[src/rtl/tx_fsm.sv]
// Transmit TLP framer: packs a 3DW/4DW header and a DW payload stream into 64-bit AXI4-Stream beats.
// Build option TX_PKT_CNT_EN adds tx_pkt_count, a wrapping count of TLPs sent.
module tx_fsm #(
    parameter int keep_width = 8
) (
    input  logic                  tx_clk,
    input  logic                  tx_reset_n,
    input  logic                  hdr_valid,
    output logic                  hdr_ready,
    input  logic [127:0]          hdr_data,
    input  logic                  pld_valid,
    output logic                  pld_ready,
    input  logic [31:0]           pld_data,
    output logic                  tx_valid,
    input  logic                  tx_ready,
    output logic [63:0]           tx_data,
    output logic [keep_width-1:0] tx_keep,
    output logic                  tx_last,
    output logic                  busy
`ifdef TX_PKT_CNT_EN
    ,
    output logic [15:0]           tx_pkt_count
`endif
);

    localparam logic [keep_width-1:0] keep_full = {keep_width{1'b1}};
    localparam logic [keep_width-1:0] keep_half = {{(keep_width/2){1'b0}}, {(keep_width/2){1'b1}}};

    typedef enum logic [2:0] {IDLE, H1, H2, DATA_LO, DATA_HI, DATA_LAST} state_t;

    state_t        state_reg;
    state_t        state_next;
    logic [127:0]  hdr_reg;
    logic [10:0]   rem_reg;
    logic [31:0]   lo_reg;
    logic          has_data;
    logic          is_4dw;
    logic          rem_one;
    logic          hdr_fire;
    logic          pld_fire;
    logic          tx_fire;

    // fmt[1] = payload present, fmt[0] = 4DW header
    assign has_data = hdr_reg[30];
    assign is_4dw   = hdr_reg[29];
    assign rem_one  = (rem_reg == 11'd1);
    assign hdr_fire = hdr_valid && hdr_ready;
    assign pld_fire = pld_valid && pld_ready;
    assign tx_fire  = tx_valid && tx_ready;

    always_ff @(posedge tx_clk or negedge tx_reset_n) begin
        if (!tx_reset_n) begin
            state_reg <= IDLE;
        end else begin
            state_reg <= state_next;
        end
    end

    always_ff @(posedge tx_clk or negedge tx_reset_n) begin
        if (!tx_reset_n) begin
            hdr_reg <= '0;
            rem_reg <= '0;
            lo_reg  <= '0;
        end else begin
            if (hdr_fire) begin
                hdr_reg <= hdr_data;
                rem_reg <= (hdr_data[9:0] == 10'd0) ? 11'd1024 : {1'b0, hdr_data[9:0]};
            end
            if (pld_fire) begin
                rem_reg <= rem_reg - 11'd1;
                if (state_reg == DATA_LO) begin
                    lo_reg <= pld_data;
                end
            end
        end
    end

    always_comb begin
        state_next = state_reg;
        case (state_reg)
            IDLE: begin
                if (hdr_fire) state_next = H1;
            end
            H1: begin
                if (tx_fire) state_next = H2;
            end
            H2: begin
                if (tx_fire) begin
                    if (!has_data)   state_next = IDLE;
                    else if (is_4dw) state_next = DATA_LO;
                    else             state_next = rem_one ? IDLE : DATA_LO;
                end
            end
            DATA_LO: begin
                if (pld_fire) state_next = rem_one ? DATA_LAST : DATA_HI;
            end
            DATA_HI: begin
                if (tx_fire) state_next = rem_one ? IDLE : DATA_LO;
            end
            DATA_LAST: begin
                if (tx_fire) state_next = IDLE;
            end
            default: state_next = IDLE;
        endcase
    end

    // In H2 (3DW write) and DATA_HI the beat carries the live payload DW, so the
    // payload is consumed exactly when the beat is.
    always_comb begin
        hdr_ready = 1'b0;
        pld_ready = 1'b0;
        tx_valid  = 1'b0;
        tx_data   = '0;
        tx_keep   = '0;
        tx_last   = 1'b0;
        busy      = (state_reg != IDLE);
        case (state_reg)
            IDLE: begin
                hdr_ready = 1'b1;
            end
            H1: begin
                tx_valid = 1'b1;
                tx_data  = hdr_reg[63:0];
                tx_keep  = keep_full;
            end
            H2: begin
                if (is_4dw) begin
                    tx_valid = 1'b1;
                    tx_data  = hdr_reg[127:64];
                    tx_keep  = keep_full;
                    tx_last  = !has_data;
                end else if (!has_data) begin
                    tx_valid = 1'b1;
                    tx_data  = {32'h0, hdr_reg[95:64]};
                    tx_keep  = keep_half;
                    tx_last  = 1'b1;
                end else begin
                    tx_valid  = pld_valid;
                    tx_data   = {pld_data, hdr_reg[95:64]};
                    tx_keep   = keep_full;
                    tx_last   = rem_one;
                    pld_ready = tx_ready;
                end
            end
            DATA_LO: begin
                pld_ready = 1'b1;
            end
            DATA_HI: begin
                tx_valid  = pld_valid;
                tx_data   = {pld_data, lo_reg};
                tx_keep   = keep_full;
                tx_last   = rem_one;
                pld_ready = tx_ready;
            end
            DATA_LAST: begin
                tx_valid = 1'b1;
                tx_data  = {32'h0, lo_reg};
                tx_keep  = keep_half;
                tx_last  = 1'b1;
            end
            default: ;
        endcase
    end

`ifdef TX_PKT_CNT_EN
    always_ff @(posedge tx_clk or negedge tx_reset_n) begin
        if (!tx_reset_n) begin
            tx_pkt_count <= '0;
        end else if (tx_fire && tx_last) begin
            tx_pkt_count <= tx_pkt_count + 16'd1;
        end
    end
`endif

endmodule
[config.mk]
export PLATFORM = ihp-sg13g2
export DESIGN_NAME = tx_fsm
export DESIGN_NICKNAME = d
export VERILOG_FILES = /design/src/rtl/tx_fsm.sv
export SDC_FILE = /design/constraint.sdc
export NUM_CORES = 1
export LEC_CHECK = 0
export BUFFER_PORTS_ARGS = -buffer_cell sg13g2_buf_2
export CAP_MARGIN = 10
export CORE_MARGIN = 18
export CORE_UTILIZATION = 54
export DETAILED_ROUTE_END_ITERATION = 8
export MAX_ROUTING_LAYER = Metal4
export PLACE_DENSITY_LB_ADDON = 0.12
export SLEW_MARGIN = 20
export SYNTH_ARGS = -nofsm -noshare
export SYNTH_HDL_FRONTEND = slang
export SYNTH_SLANG_ARGS = --single-unit
[constraint.sdc]
create_clock -name tx_clk -period 1.5 [get_ports tx_clk]
set_clock_uncertainty 0.15 [all_clocks]
set_input_delay 0.3 -clock tx_clk [delete_from_list [all_inputs] [get_ports tx_clk]]
set_output_delay 0.3 -clock tx_clk [all_outputs]
set_load 0.05 [all_outputs]
### After elaboration in Yosys (flattened, before gate mapping)

Index checks and enable logic that the tools add are counted.

* reduce and logical (&&, ||, !) cells: 12
* add/subtract/negate cells: 1
* mux-type cells: 30
* equal/unequal tests: 12

Operators by type and width (number)
* case mux 64 bit (4 select lines): 1
* 2-to-1 mux 64 bit: 2
* 2-to-1 mux 11 bit: 3
* case mux 8 bit (3 select lines): 1
* 2-to-1 mux 3 bit: 6
* case mux 3 bit (6 select lines): 1
* 2-to-1 mux 8 bit: 2
* != test 2 bit (second input constant): 6
* equality test 11 x 1 -> 1 bit (second input constant): 1
* subtractor 11 x 1 -> 11 bit (second input constant): 1
* logical NOT 10 bit: 1
* case mux 1 bit (3 select lines): 3
* 2-to-1 mux 1 bit: 8
* equality test 3 x 2 -> 1 bit (second input constant): 2
* equality test 3 bit (second input constant): 2
* 2-to-1 mux 2 bit: 3
* AND reduction 6 bit: 1
* OR reduction 2 bit: 2
* equality test 3 x 1 -> 1 bit (second input constant): 1
* logical AND 1 bit: 3
* logical NOT 3 bit: 1
* nonzero test 3 bit: 1
* AND reduction 2 bit: 1
* nonzero test 2 bit: 1
* logical NOT 1 bit: 1

* word-level logic and storage cells: 59
* flip-flop bits (word level): 174
* output and inout port bits: 77
* input bits: 165

### Longest topological paths before layout

Gate-level depths: netlist of run 1.

* word-level depth: 6
* mapped depth: 8
* mapped depth without buffers: 5

### Least setup slack after synthesis of run 1

Ideal clock, no wire load.

* kind: reg-to-output
* from: register state_reg[1]
* to: output tx_keep[5]
* data required time: 1.050 ns
* stages on the path, launching flop included: 9
* arrival: 1.410 ns
* setup slack: -0.360 ns
* cells stage by stage: dfrbpq_1 -> buf_8 -> buf_4 -> nor2_1 -> buf_1 -> buf_1 -> nor2_1 -> a22oi_1 -> buf_1

* word-level cells in the longest chain between the ends: 3
* elaborated cells on any way between the ends: 6

RTL lines
* start: declaration: RTL line 31 `state_t state_reg;`
* start signal: assignment: RTL line 55 `state_reg <= state_next;`
* equality test 3 bit or equality test 3 x 1 -> 1 bit (tied branches): RTL line 117 `case (state_reg)`
* OR reduction 2 bit (no line)
* case mux 8 bit (3 select lines) *: RTL line 117
* end: declaration: RTL line 17 `output logic [keep_width-1:0] tx_keep,`

Every way passes the cells marked *; elsewhere a longest branch is shown, timed or not.

### Final worst setup path of run 1

* from: register state_reg[2]
* to: output tx_data[60]

* word-level cells in the longest chain between the ends: 2
* elaborated cells on any way between the ends: 5

RTL lines
* equality test 3 bit, or another cell as far along: RTL line 117
* case mux 64 bit (4 select lines) *: RTL line 117
* end: declaration: RTL line 16 `output logic [63:0] tx_data,`

Marks and branches as above.

==> results of run 1 <==
## Yosys cell counts (all sizes together)
master	count
buf	63
nand2	105
nand3b	2
a21o	7
or3	2
nand4	2
nand2b	3
inv	9
nor3	14
and3	3
a221oi	2
nor2	18
nor4	9
o21ai	46
nand3	13
dfrbpq	174
a22oi	73
or2	2
and2	8
a21oi	8
mux2	158
nor2b	3
## cell type report
| class | instances | area [um2] |
|---|---|---|
| fill | 585 | 2480 |
| timing repair buffer | 612 | 8900 |
| multi-input combinational | 478 | 6210 |
| clock inverter | 14 | 76.2 |
| sequential | 174 | 8530 |
| clock buffer | 49 | 1500 |
| inverter | 9 | 76.2 |
## stage by stage
stage	cells	worst slack (ns)	util, %	instance area (um2)
after floorplan	724	-0.201	-	15200
after global placement	1049	-0.0408	65.7	18200
after detailed placement	1049	-0.0560	65.7	18200
after CTS	1291	-0.341	86.9	24200
after global routing	1336	-0.491	91.1	25300
final	1336	-0.450	91.1	25300
## cells by family after synthesis
logic type / after synthesis / share of synthesized area, %
flip-flops: 174 / 56.3
AND/OR/NAND/NOR: 184 / 10.8
buffers and inverters: 72 / 4.60
AO/OA/AOI/OAI: 136 / 9.29
multiplexers: 158 / 18.9
## repair_timing
item,CTS,global route
setup buffers,23,44
setup endpoints to repair,77,191
resized for setup,261,101
gates cloned,0,0
pin swaps,74,53
hold buffers,157,1
endpoints found under the hold margin,158,1
## power breakdown
group          internal [mW]  switching [mW]
registers               9.52            1.19
logic                   7.07            6.93
clock network           3.20            1.72
total                   19.8            9.83
## layer usage
| layer | GRT usage [%] | up-vias |
|---|---|---|
| Metal5 | - | - |
| Metal2 | 41.7 | 4645 |
| Metal1 | - | 3964 |
| Metal4 | 2.41 | 0 |
| Metal3 | 20.3 | 751 |
## final timing paths
| check | start | end | slack [ns] | depth (start not counted) |
|---|---|---|---|---|
| worst max-delay path | state_reg[2] | tx_data[60] | -0.45 | 8 |
| worst min-delay path | hdr_data[6] | rem_reg[10] | 0.03 | 4 |
| worst max register to register | state_reg[1] | hdr_reg[62] | -0.14 | 12 |
| worst min register to register | rem_reg[10] | rem_reg[10] | 0.16 | 1 |
| max in group asynchronous | tx_reset_n | hdr_reg[62] | 0.63 | 4 |
| min in group asynchronous | tx_reset_n | hdr_reg[41] | 0.07 | 2 |
## worst register-to-register path: cells and delay by family (launching register included)
kind,cells,stage delay [ns]
buffers and inverters,9,0.79
flip-flops,1,0.20
AND/OR/NAND/NOR,2,0.18
multiplexers,1,0.17
==> run metrics, run 1 <==
worst hold path class=input pin to register; Yosys warnings=1; CTS root buf=buf_8; Final Cycle Share=130%; MaxCap Viol Count=0; Largest register FFs=128; synth unique cells=33; normalized max-slew margin=87.8%; Tap Count=0; Synth area leader=dfrbpq_1; IO buf count=241; RSZ-0062 raised after global routing=yes; Metal3 wire length=20.4 mm; Final GP Congestion=roughly 0.71; drt drc=0; Iteration-0 DRC Markers=910; buffer depth of the longest clock path=3; CTS buffer count=49; H-tree levels=5; clk sink count=174; share of cells above drive strength 1=38.8%; netlist area before placement=0.0151 mm2; Die Y=203 um; Worst setup EP type=output pin; WP buf/inv=3; Post-DRT Antenna Nets=0; commonest cells after routing, fill and taps aside=197 x buf_2, 170 x dfrbpq_1, 158 x mux2_1, 158 x dlygate4sd3_1, 133 x buf_8; routed via count=9,360; top post-synthesis cells by area=dfrbpq_1 56%, mux2_1 19%, a22oi_1 5.2%, nand2_1 5.0%, o21ai_1 2.8%; crit path max fanout=8; crit-path cells=nand2b_1 > nor2_2 > and2_2 > buf_8 > buf_1 > a22oi_1 > nand2_2 > buf_8; worst-skew pair later-pin latency=between 0.3 and 0.4 ns; Final Max Tran Viols=0; Wirelength per Cell=41.2 um; peak supply drop=16.6 mV; CTS tree=built; critical path class=register to output pin; synthesis-stage register bit count=174; Final Hold Viols=0; post-route Metal2 wirelength=28.3 mm; Avg Synthesized Cell Area=20.9 um2; Metal4 WL=approximately 6.4 mm; most common cell after layout, fill and taps aside=buf_2; failing checks=max-fanout violations, negative setup slack; Total Power=29.6 mW; core footprint=0.0278 mm2; n_diodes=0; CP Launch Type=register; Worst-path clk slew=about 0.030 ns; Seq/Total Area, Yosys=56.3%; GR Overflow Total=0; Die W=203 um; Tmin final=1.95 ns; Setup-failing EPs final=202; Hold Slack=0.0302 ns; Critical Path RT=1.05 ns; die area=0.0414 mm2; power density cells=~1200 mW/mm2; most frequent CP cell=buf_8; gr usage total=about a fifth; DP Wirelength=29.1 mm; drt via density=7.01; total routed wirelength=55.1 mm; Starting Density=54.5%; # nets final=approximately 1,500; fmax=513 MHz; max incr delay on CP=approximately 0.21 ns; row cnt=between 40 and 50; Synth top area share=56.3%; Area Overhead vs Synth=67.2%; final worst slack=-0.450 ns; uppermost layer routed=Metal4; largest net degree at the start of global routing=17; status=finished, violations left; max-fanout violation count=1; Pre-Repair DR Iteration Count=5; vias in the first global route=8,822; Boundary Pins=242; Static Leak=522 nW; critical path's slowest cell=dfrbpq_2; Synth Instances=724; Slew @ Worst Pin=0.306 ns; CP top delay family=simple AND/OR/NAND/NOR gates; first-pass GRT wire length=71.3 mm; Critical Path AT=1.50 ns; synthesized netlist net count=889; Setup TNS Final=-36.19 ns; initial antenna violation count=0
Power figures use the tool's default switching activity.
==> run 2: changes to the inputs <==
- PLACE_DENSITY: not set -> 0.87
- PLACE_DENSITY_LB_ADDON: 0.12 -> not set
==> run 2 against run 1 <==
  * The flow still finishes with violations (max-fanout violations, negative setup slack)
  * First-iteration DRC count grew 38%
  * Die area is the same
  * Global-route usage grew 0.50 points
  * Power shrank 1.3%
  * Critical path type unchanged
  * Largest cell class is now registers
  * Highest routed layer unchanged
==> run metrics, run 2 (synthesized netlist as in run 1, its figures left out) <==
status=finished, violations left (unchanged); failing checks=max-fanout violations, negative setup slack (unchanged); Sw Pwr=10.1 mW (was 9.83 mW); IO buf count=241 (unchanged); Pre-Repair DR Iteration Count=5 (unchanged); Starting Density=54.5% (unchanged); clock power share=17.0% (was 16.6%); CTS tree=built (unchanged); Final GP Congestion=0.727 (was 0.708); RSZ-0062 raised after global routing=yes (unchanged); post-route insts no fill=1,314 (was 1,336); fmax=502 MHz (was 513 MHz); Wirelength per Cell=45.2 um (was 41.2 um); Static Leak=558 nW (was 522 nW); CP Launch Type=register (unchanged); Final Util=88.2% (was 91.1%); n_diodes=0 (unchanged); first-pass GRT wire length=72.2 mm (was 71.3 mm); Post-DRT Antenna Nets=0 (unchanged); Iteration-0 DRC Markers=1,257 (was 910); routed via count=9,828 (was 9,360); vias in the first global route=8,876 (was 8,822); Setup-failing EPs final=90 (was 202); die area=0.0414 mm2 (unchanged); Seq pwr share=36.9% (was 36.1%); peak supply drop=12.2 mV (was 16.6 mV); power density cells=1190 mW/mm2 (was 1170 mW/mm2); Boundary Pins=242 (unchanged); design area=0.0245 mm2 (was 0.0253 mm2); Metal4 WL=9.26 mm (was 6.38 mm); H-tree levels=5 (unchanged); MaxCap Viol Count=0 (unchanged); Die Y=203 um (unchanged); normalized max-slew margin=87.0% (was 87.8%); drt drc=0 (unchanged); max-fanout violation count=1 (unchanged); gr usage total=21.9% (was 21.4%); CTS root buf=buf_8 (unchanged); Die W=203 um (unchanged); Setup TNS Final=-32.92 ns (was -36.19 ns); final worst slack=-0.493 ns (was -0.450 ns); core footprint=0.0278 mm2 (unchanged); largest net degree at the start of global routing=17 (unchanged); Sw Share=34.4% (was 33.2%); worst-skew pair later-pin latency=0.38 ns (was 0.37 ns); Final Hold Viols=0 (unchanged); Tap Count=0 (unchanged); Final Cycle Share=133% (was 130%); row cnt=44 (unchanged); Critical Path RT=1.05 ns (about the same); buffer depth of the longest clock path=3 (unchanged); Logic pwr share=46.1% (was 47.3%); CTS buffer count=49 (unchanged); DP Wirelength=28.4 mm (was 29.1 mm); GR Overflow Total=0 (unchanged); Slew @ Worst Pin=0.325 ns (was 0.306 ns); worst hold path class=input pin to register (unchanged); Final Max Tran Viols=0 (unchanged); critical path class=register to output pin (unchanged); Worst-path clk slew=0.03 ns (about the same); most common cell after layout, fill and taps aside=buf_2 (unchanged); total routed wirelength=59.3 mm (was 55.1 mm); # nets final=1,467 (was 1,489); commonest cells after routing, fill and taps aside=199 x buf_2, 168 x dfrbpq_1, 159 x dlygate4sd3_1 (was 197 x buf_2, 170 x dfrbpq_1, 158 x mux2_1, 158 x dlygate4sd3_1, 133 x buf_8); Area Overhead vs Synth=62.0% (was 67.2%); Internal=19.2 mW (was 19.8 mW); clk sink count=174 (unchanged); Worst setup EP type=output pin (unchanged); share of cells above drive strength 1=36.5% (was 38.8%); area post-placement=0.0182 mm2 (about the same); drt via density=7.48 (was 7.01); Tmin final=1.99 ns (was 1.95 ns); post-place setup slack=-0.0732 ns (was -0.0560 ns); Cells after DPL=1,042 (was 1,049); Critical Path AT=1.54 ns (was 1.50 ns); Largest register FFs=128 (unchanged); initial antenna violation count=0 (unchanged); crit path max fanout=8 (unchanged); Metal3 wire length=21.5 mm (was 20.4 mm); post-route Metal2 wirelength=28.5 mm (was 28.3 mm)
==> run 2: area by class of cell <==
class	count	area (um2)
flip-flops and latches	174	8530
repair buffers	590	8180
multi-input cells	478	6150
fillers	600	3270
clock buffers	49	1500
clock inverters	14	76.2
inverters	9	70.8
==> run 2: final timing paths <==
path	from	endpoint	slack [ns]	depth (start not counted)
max	state_reg[1]	tx_data[41]	-0.49	10
min	hdr_data[6]	rem_reg[10]	0.07	4
min in group asynchronous	tx_reset_n	lo_reg[2]	0.14	2
min reg2reg	hdr_reg[89]	hdr_reg[89]	0.17	1
max in group asynchronous	tx_reset_n	hdr_reg[84]	0.58	3
max reg2reg	state_reg[1]	rem_reg[5]	-0.21	12
==> run 2: routing by layer <==
layer | share of wire, % | track usage (%)
Metal5 | 0 | -
Metal4 | 16 | 4.41
Metal3 | 36 | 19.9
Metal2 | 48 | 41.9
==> run 2: power groups by stage <==
| stage | Sequential [mW] | Combinational, mW | Clock, mW |
|---|---|---|---|
| final | 10.8 | 13.5 | 4.97 |
| after global routing | 10.9 | 13.9 | 5.09 |
| after floorplan | 10.1 | 6.64 | 0 |
| after CTS | 10.4 | 11.5 | 4.71 |
| after global placement | 10.4 | 9.01 | 0 |
| after detailed placement | 10.5 | 9.16 | 0 |
==> run 2: worst max-delay path, stage by stage (launching register included) <==
cell and delay, ns:
dfrbpq_2 0.22, buf_1 0.10, buf_8 0.09, nor2b_2 0.08, a21oi_1 0.06, nor2_2 0.13
buf_8 0.13, buf_8 0.09, nand2_1 0.08, nand2_1 0.08, buf_8 0.11
==> run 2: per-stage QoR <==
stage | power, mW | hold WS [ns]
floorplan | 16.7 | 0.124
global placement | 19.4 | 0.145
detailed placement | 19.6 | 0.151
CTS | 26.6 | 0.00230
finish | 29.2 | 0.0659
global route | 29.9 | 0.0712
==> run 2: timing repair <==
action | CTS | global route
resized for setup | 173 | 116
hold buffers | 156 | 3
endpoints found under the hold margin | 156 | 3
endpoints found under the setup margin | 82 | 155
pin swaps | 56 | 40
setup buffers | 35 | 26
==> run 3: changes to the inputs <==
- CORE_MARGIN: 18 -> 25
- CORE_UTILIZATION: 54 -> 50
- PLACE_DENSITY: 0.87 -> 0.81
==> run 3 against run 2 <==
  * The flow still finishes with violations (max-fanout violations, negative setup slack)
  * Worst setup slack better by 0.059 ns
  * Combinational power hardly changed
  * Die area is 21% higher
  * Via count down 8.3%
  * Largest cell class unchanged
  * Largest power group unchanged
==> run metrics, run 3 (synthesized netlist as in run 1, its figures left out) <==
max-fanout violation count=1 (unchanged); crit path max fanout=5 (was 8); Cells after DPL=1,056 (was 1,042); drt drc=0 (unchanged); Boundary Pins=242 (unchanged); clk sink count=174 (unchanged); worst-skew pair later-pin latency=0.37 ns (was 0.38 ns); max incr delay on CP=0.20 ns (was 0.22 ns); total routed wirelength=52.7 mm (was 59.3 mm); Area Overhead vs Synth=63.8% (was 62.0%); worst hold start=hdr_data[0] (was hdr_data[6]); DP Wirelength=30.7 mm (was 28.4 mm); H-tree levels=5 (unchanged); WP buf/inv=4 (was 5); share of cells above drive strength 1=37.6% (was 36.5%); core footprint=0.0295 mm2 (was 0.0278 mm2); # nets final=1,476 (was 1,467); reg2reg path depth=12 (unchanged); Static Leak=640 nW (was 558 nW); Total Power=28.8 mW (was 29.2 mW); gr usage total=18.0% (was 21.9%); die area=0.0502 mm2 (was 0.0414 mm2); CP Launch Type=register (unchanged); critical path's slowest cell=dfrbpq_2 (unchanged); critical path class=register to output pin (unchanged); Setup-failing EPs final=101 (was 90); Tap Count=0 (unchanged); crit-path cells=buf_8 > nor2_2 > buf_8 > buf_8 > a22oi_1 > o21ai_1 > buf_4 (was buf_1 > buf_8 > nor2b_2 > a21oi_1 > nor2_2 > buf_8 > buf_8 > nand2_1 > nand2_1 > buf_8); Final Max Tran Viols=0 (unchanged); Die Y=224 um (was 203 um); Tmin final=1.93 ns (was 1.99 ns); GR Overflow Total=0 (unchanged); RSZ-0062 raised after global routing=yes (unchanged); failing checks=max-fanout violations, negative setup slack (unchanged); largest net degree at the start of global routing=17 (unchanged); RR Endpoint=rem_reg[8] (was rem_reg[5]); Critical Path RT=1.05 ns (about the same); CTS tree=built (unchanged); drt via density=6.81 (was 7.48); RR Startpoint=state_reg[1] (unchanged); post-route insts no fill=1,323 (was 1,314); vias in the first global route=8,953 (was 8,876); Internal=19.4 mW (was 19.2 mW); routed via count=9,011 (was 9,828); Iteration-0 DRC Markers=794 (was 1,257); Final Util=84.1% (was 88.2%); first-pass GRT wire length=73.8 mm (was 72.2 mm); Logic pwr share=46.7% (was 46.1%); most common cell after layout, fill and taps aside=buf_2 (unchanged); worst hold path class=input pin to register (unchanged); Worst-path clk slew=0.03 ns (about the same); Final Cycle Share=129% (was 133%); fmax=517 MHz (was 502 MHz); r2r setup slk=-0.26 ns (was -0.21 ns); power density cells=1160 mW/mm2 (was 1190 mW/mm2); buffer depth of the longest clock path=3 (unchanged); Sw Share=32.9% (was 34.4%); commonest cells after routing, fill and taps aside=201 x buf_2, 169 x dfrbpq_1, 158 x mux2_1, 158 x dlygate4sd3_1, 123 x buf_8 (was 199 x buf_2, 168 x dfrbpq_1, 159 x dlygate4sd3_1); normalized max-slew margin=89.6% (was 87.0%); IO buf count=241 (unchanged); Final Hold Viols=0 (unchanged); Post-DRT Antenna Nets=0 (unchanged); row cnt=45 (was 44); Wirelength per Cell=39.8 um (was 45.2 um); CP top delay family=buffers and inverters (unchanged); Slew @ Worst Pin=0.262 ns (was 0.325 ns); Worst setup EP type=output pin (unchanged); Final GP Congestion=0.711 (was 0.727); most frequent CP cell=buf_8 (unchanged); Sw Pwr=9.49 mW (was 10.1 mW); Critical Path AT=1.48 ns (was 1.54 ns); CTS buffer count=49 (unchanged); Starting Density=51.3% (was 54.5%); peak supply drop=17.2 mV (was 12.2 mV); CTS root buf=buf_8 (unchanged); initial antenna violation count=0 (unchanged); final worst slack=-0.434 ns (was -0.493 ns); MaxCap Viol Count=0 (unchanged); Largest register FFs=128 (unchanged); Hold Crit Depth=2 (was 4); Seq pwr share=36.7% (was 36.9%); clock power share=16.6% (was 17.0%); Die W=224 um (was 203 um); Pre-Repair DR Iteration Count=5 (unchanged); WHS Endpoint=hdr_reg[0] (was rem_reg[10]); status=finished, violations left (unchanged); n_diodes=0 (unchanged)
==> run 3: per-stage QoR <==
stage	worst slack, ns	area [um2]	hold slack (ns)	TNS (ns)
6_report	-0.434	24800	0.0182	-28.54
3_3_place_gp	-0.0675	18300	0.149	-1.29
2_1_floorplan	-0.201	15200	0.124	-2.01
5_1_grt	-0.516	24800	-0.00645	-37.16
4_1_cts	-0.332	24200	0.00817	-22.26
3_5_place_dp	-0.0765	18300	0.148	-2.64
==> run 3: final cells by class <==
class                      instances  area [um2]
inverter                           9        76.2
clock buffer                      49        1500
sequential                       174        8530
timing repair buffer             599        8430
clock inverter                    14        76.2
multi-input combinational        478        6170
fill                             770        4680
==> run 3: what timing repair did <==
action,4_1_cts,5_1_grt
gates resized for setup,228,83
setup buffers,41,24
setup endpoints to repair,95,218
endpoints found under the hold margin,158,0
pin swaps,66,74
hold buffers,158,0
==> run 3: worst max-delay path by stage <==
stage | from | end | slack, ns | depth (start not counted)
after floorplan | state_reg[0] | tx_keep[5] | -0.20 | 7
after global placement | state_reg[0] | tx_data[32] | -0.07 | 7
after detailed placement | state_reg[0] | lo_reg[23] | -0.08 | 7
after CTS | state_reg[1] | tx_data[4] | -0.33 | 7
after global routing | state_reg[0] | tx_data[26] | -0.52 | 7
final | state_reg[0] | tx_data[26] | -0.43 | 7
==> run 3: worst register-to-register path: stages, from the launching register on <==
cell and delay, ns:
dfrbpq_2 0.21, buf_2 0.10, nor2b_2 0.09, buf_8 0.11, buf_1 0.07, buf_1 0.08
nand3_1 0.12, buf_1 0.10, buf_1 0.08, a21oi_2 0.17, buf_1 0.13, nor3_2 0.04
nor4_2 0.14
==> run 3: power groups by stage <==
stage / sequential [mW] / clock, mW / combinational, mW
6_report: 10.6 / 4.79 / 13.5
5_1_grt: 10.7 / 4.99 / 14.0
4_1_cts: 10.4 / 4.71 / 12.0
3_5_place_dp: 10.4 / 0 / 9.35
3_3_place_gp: 10.4 / 0 / 9.19
2_1_floorplan: 10.1 / 0 / 6.64
==> run 3: routing by layer <==
| metal | GRT usage [%] | wire length (um) | vias to the layer above |
|---|---|---|---|
| Metal2 | 34.7 | 27300 | 4435 |
| Metal3 | 16.9 | 19600 | 640 |
| Metal5 | - | 0 | - |
| Metal4 | 2.70 | 5710 | 0 |
| Metal1 | - | - | 3936 |
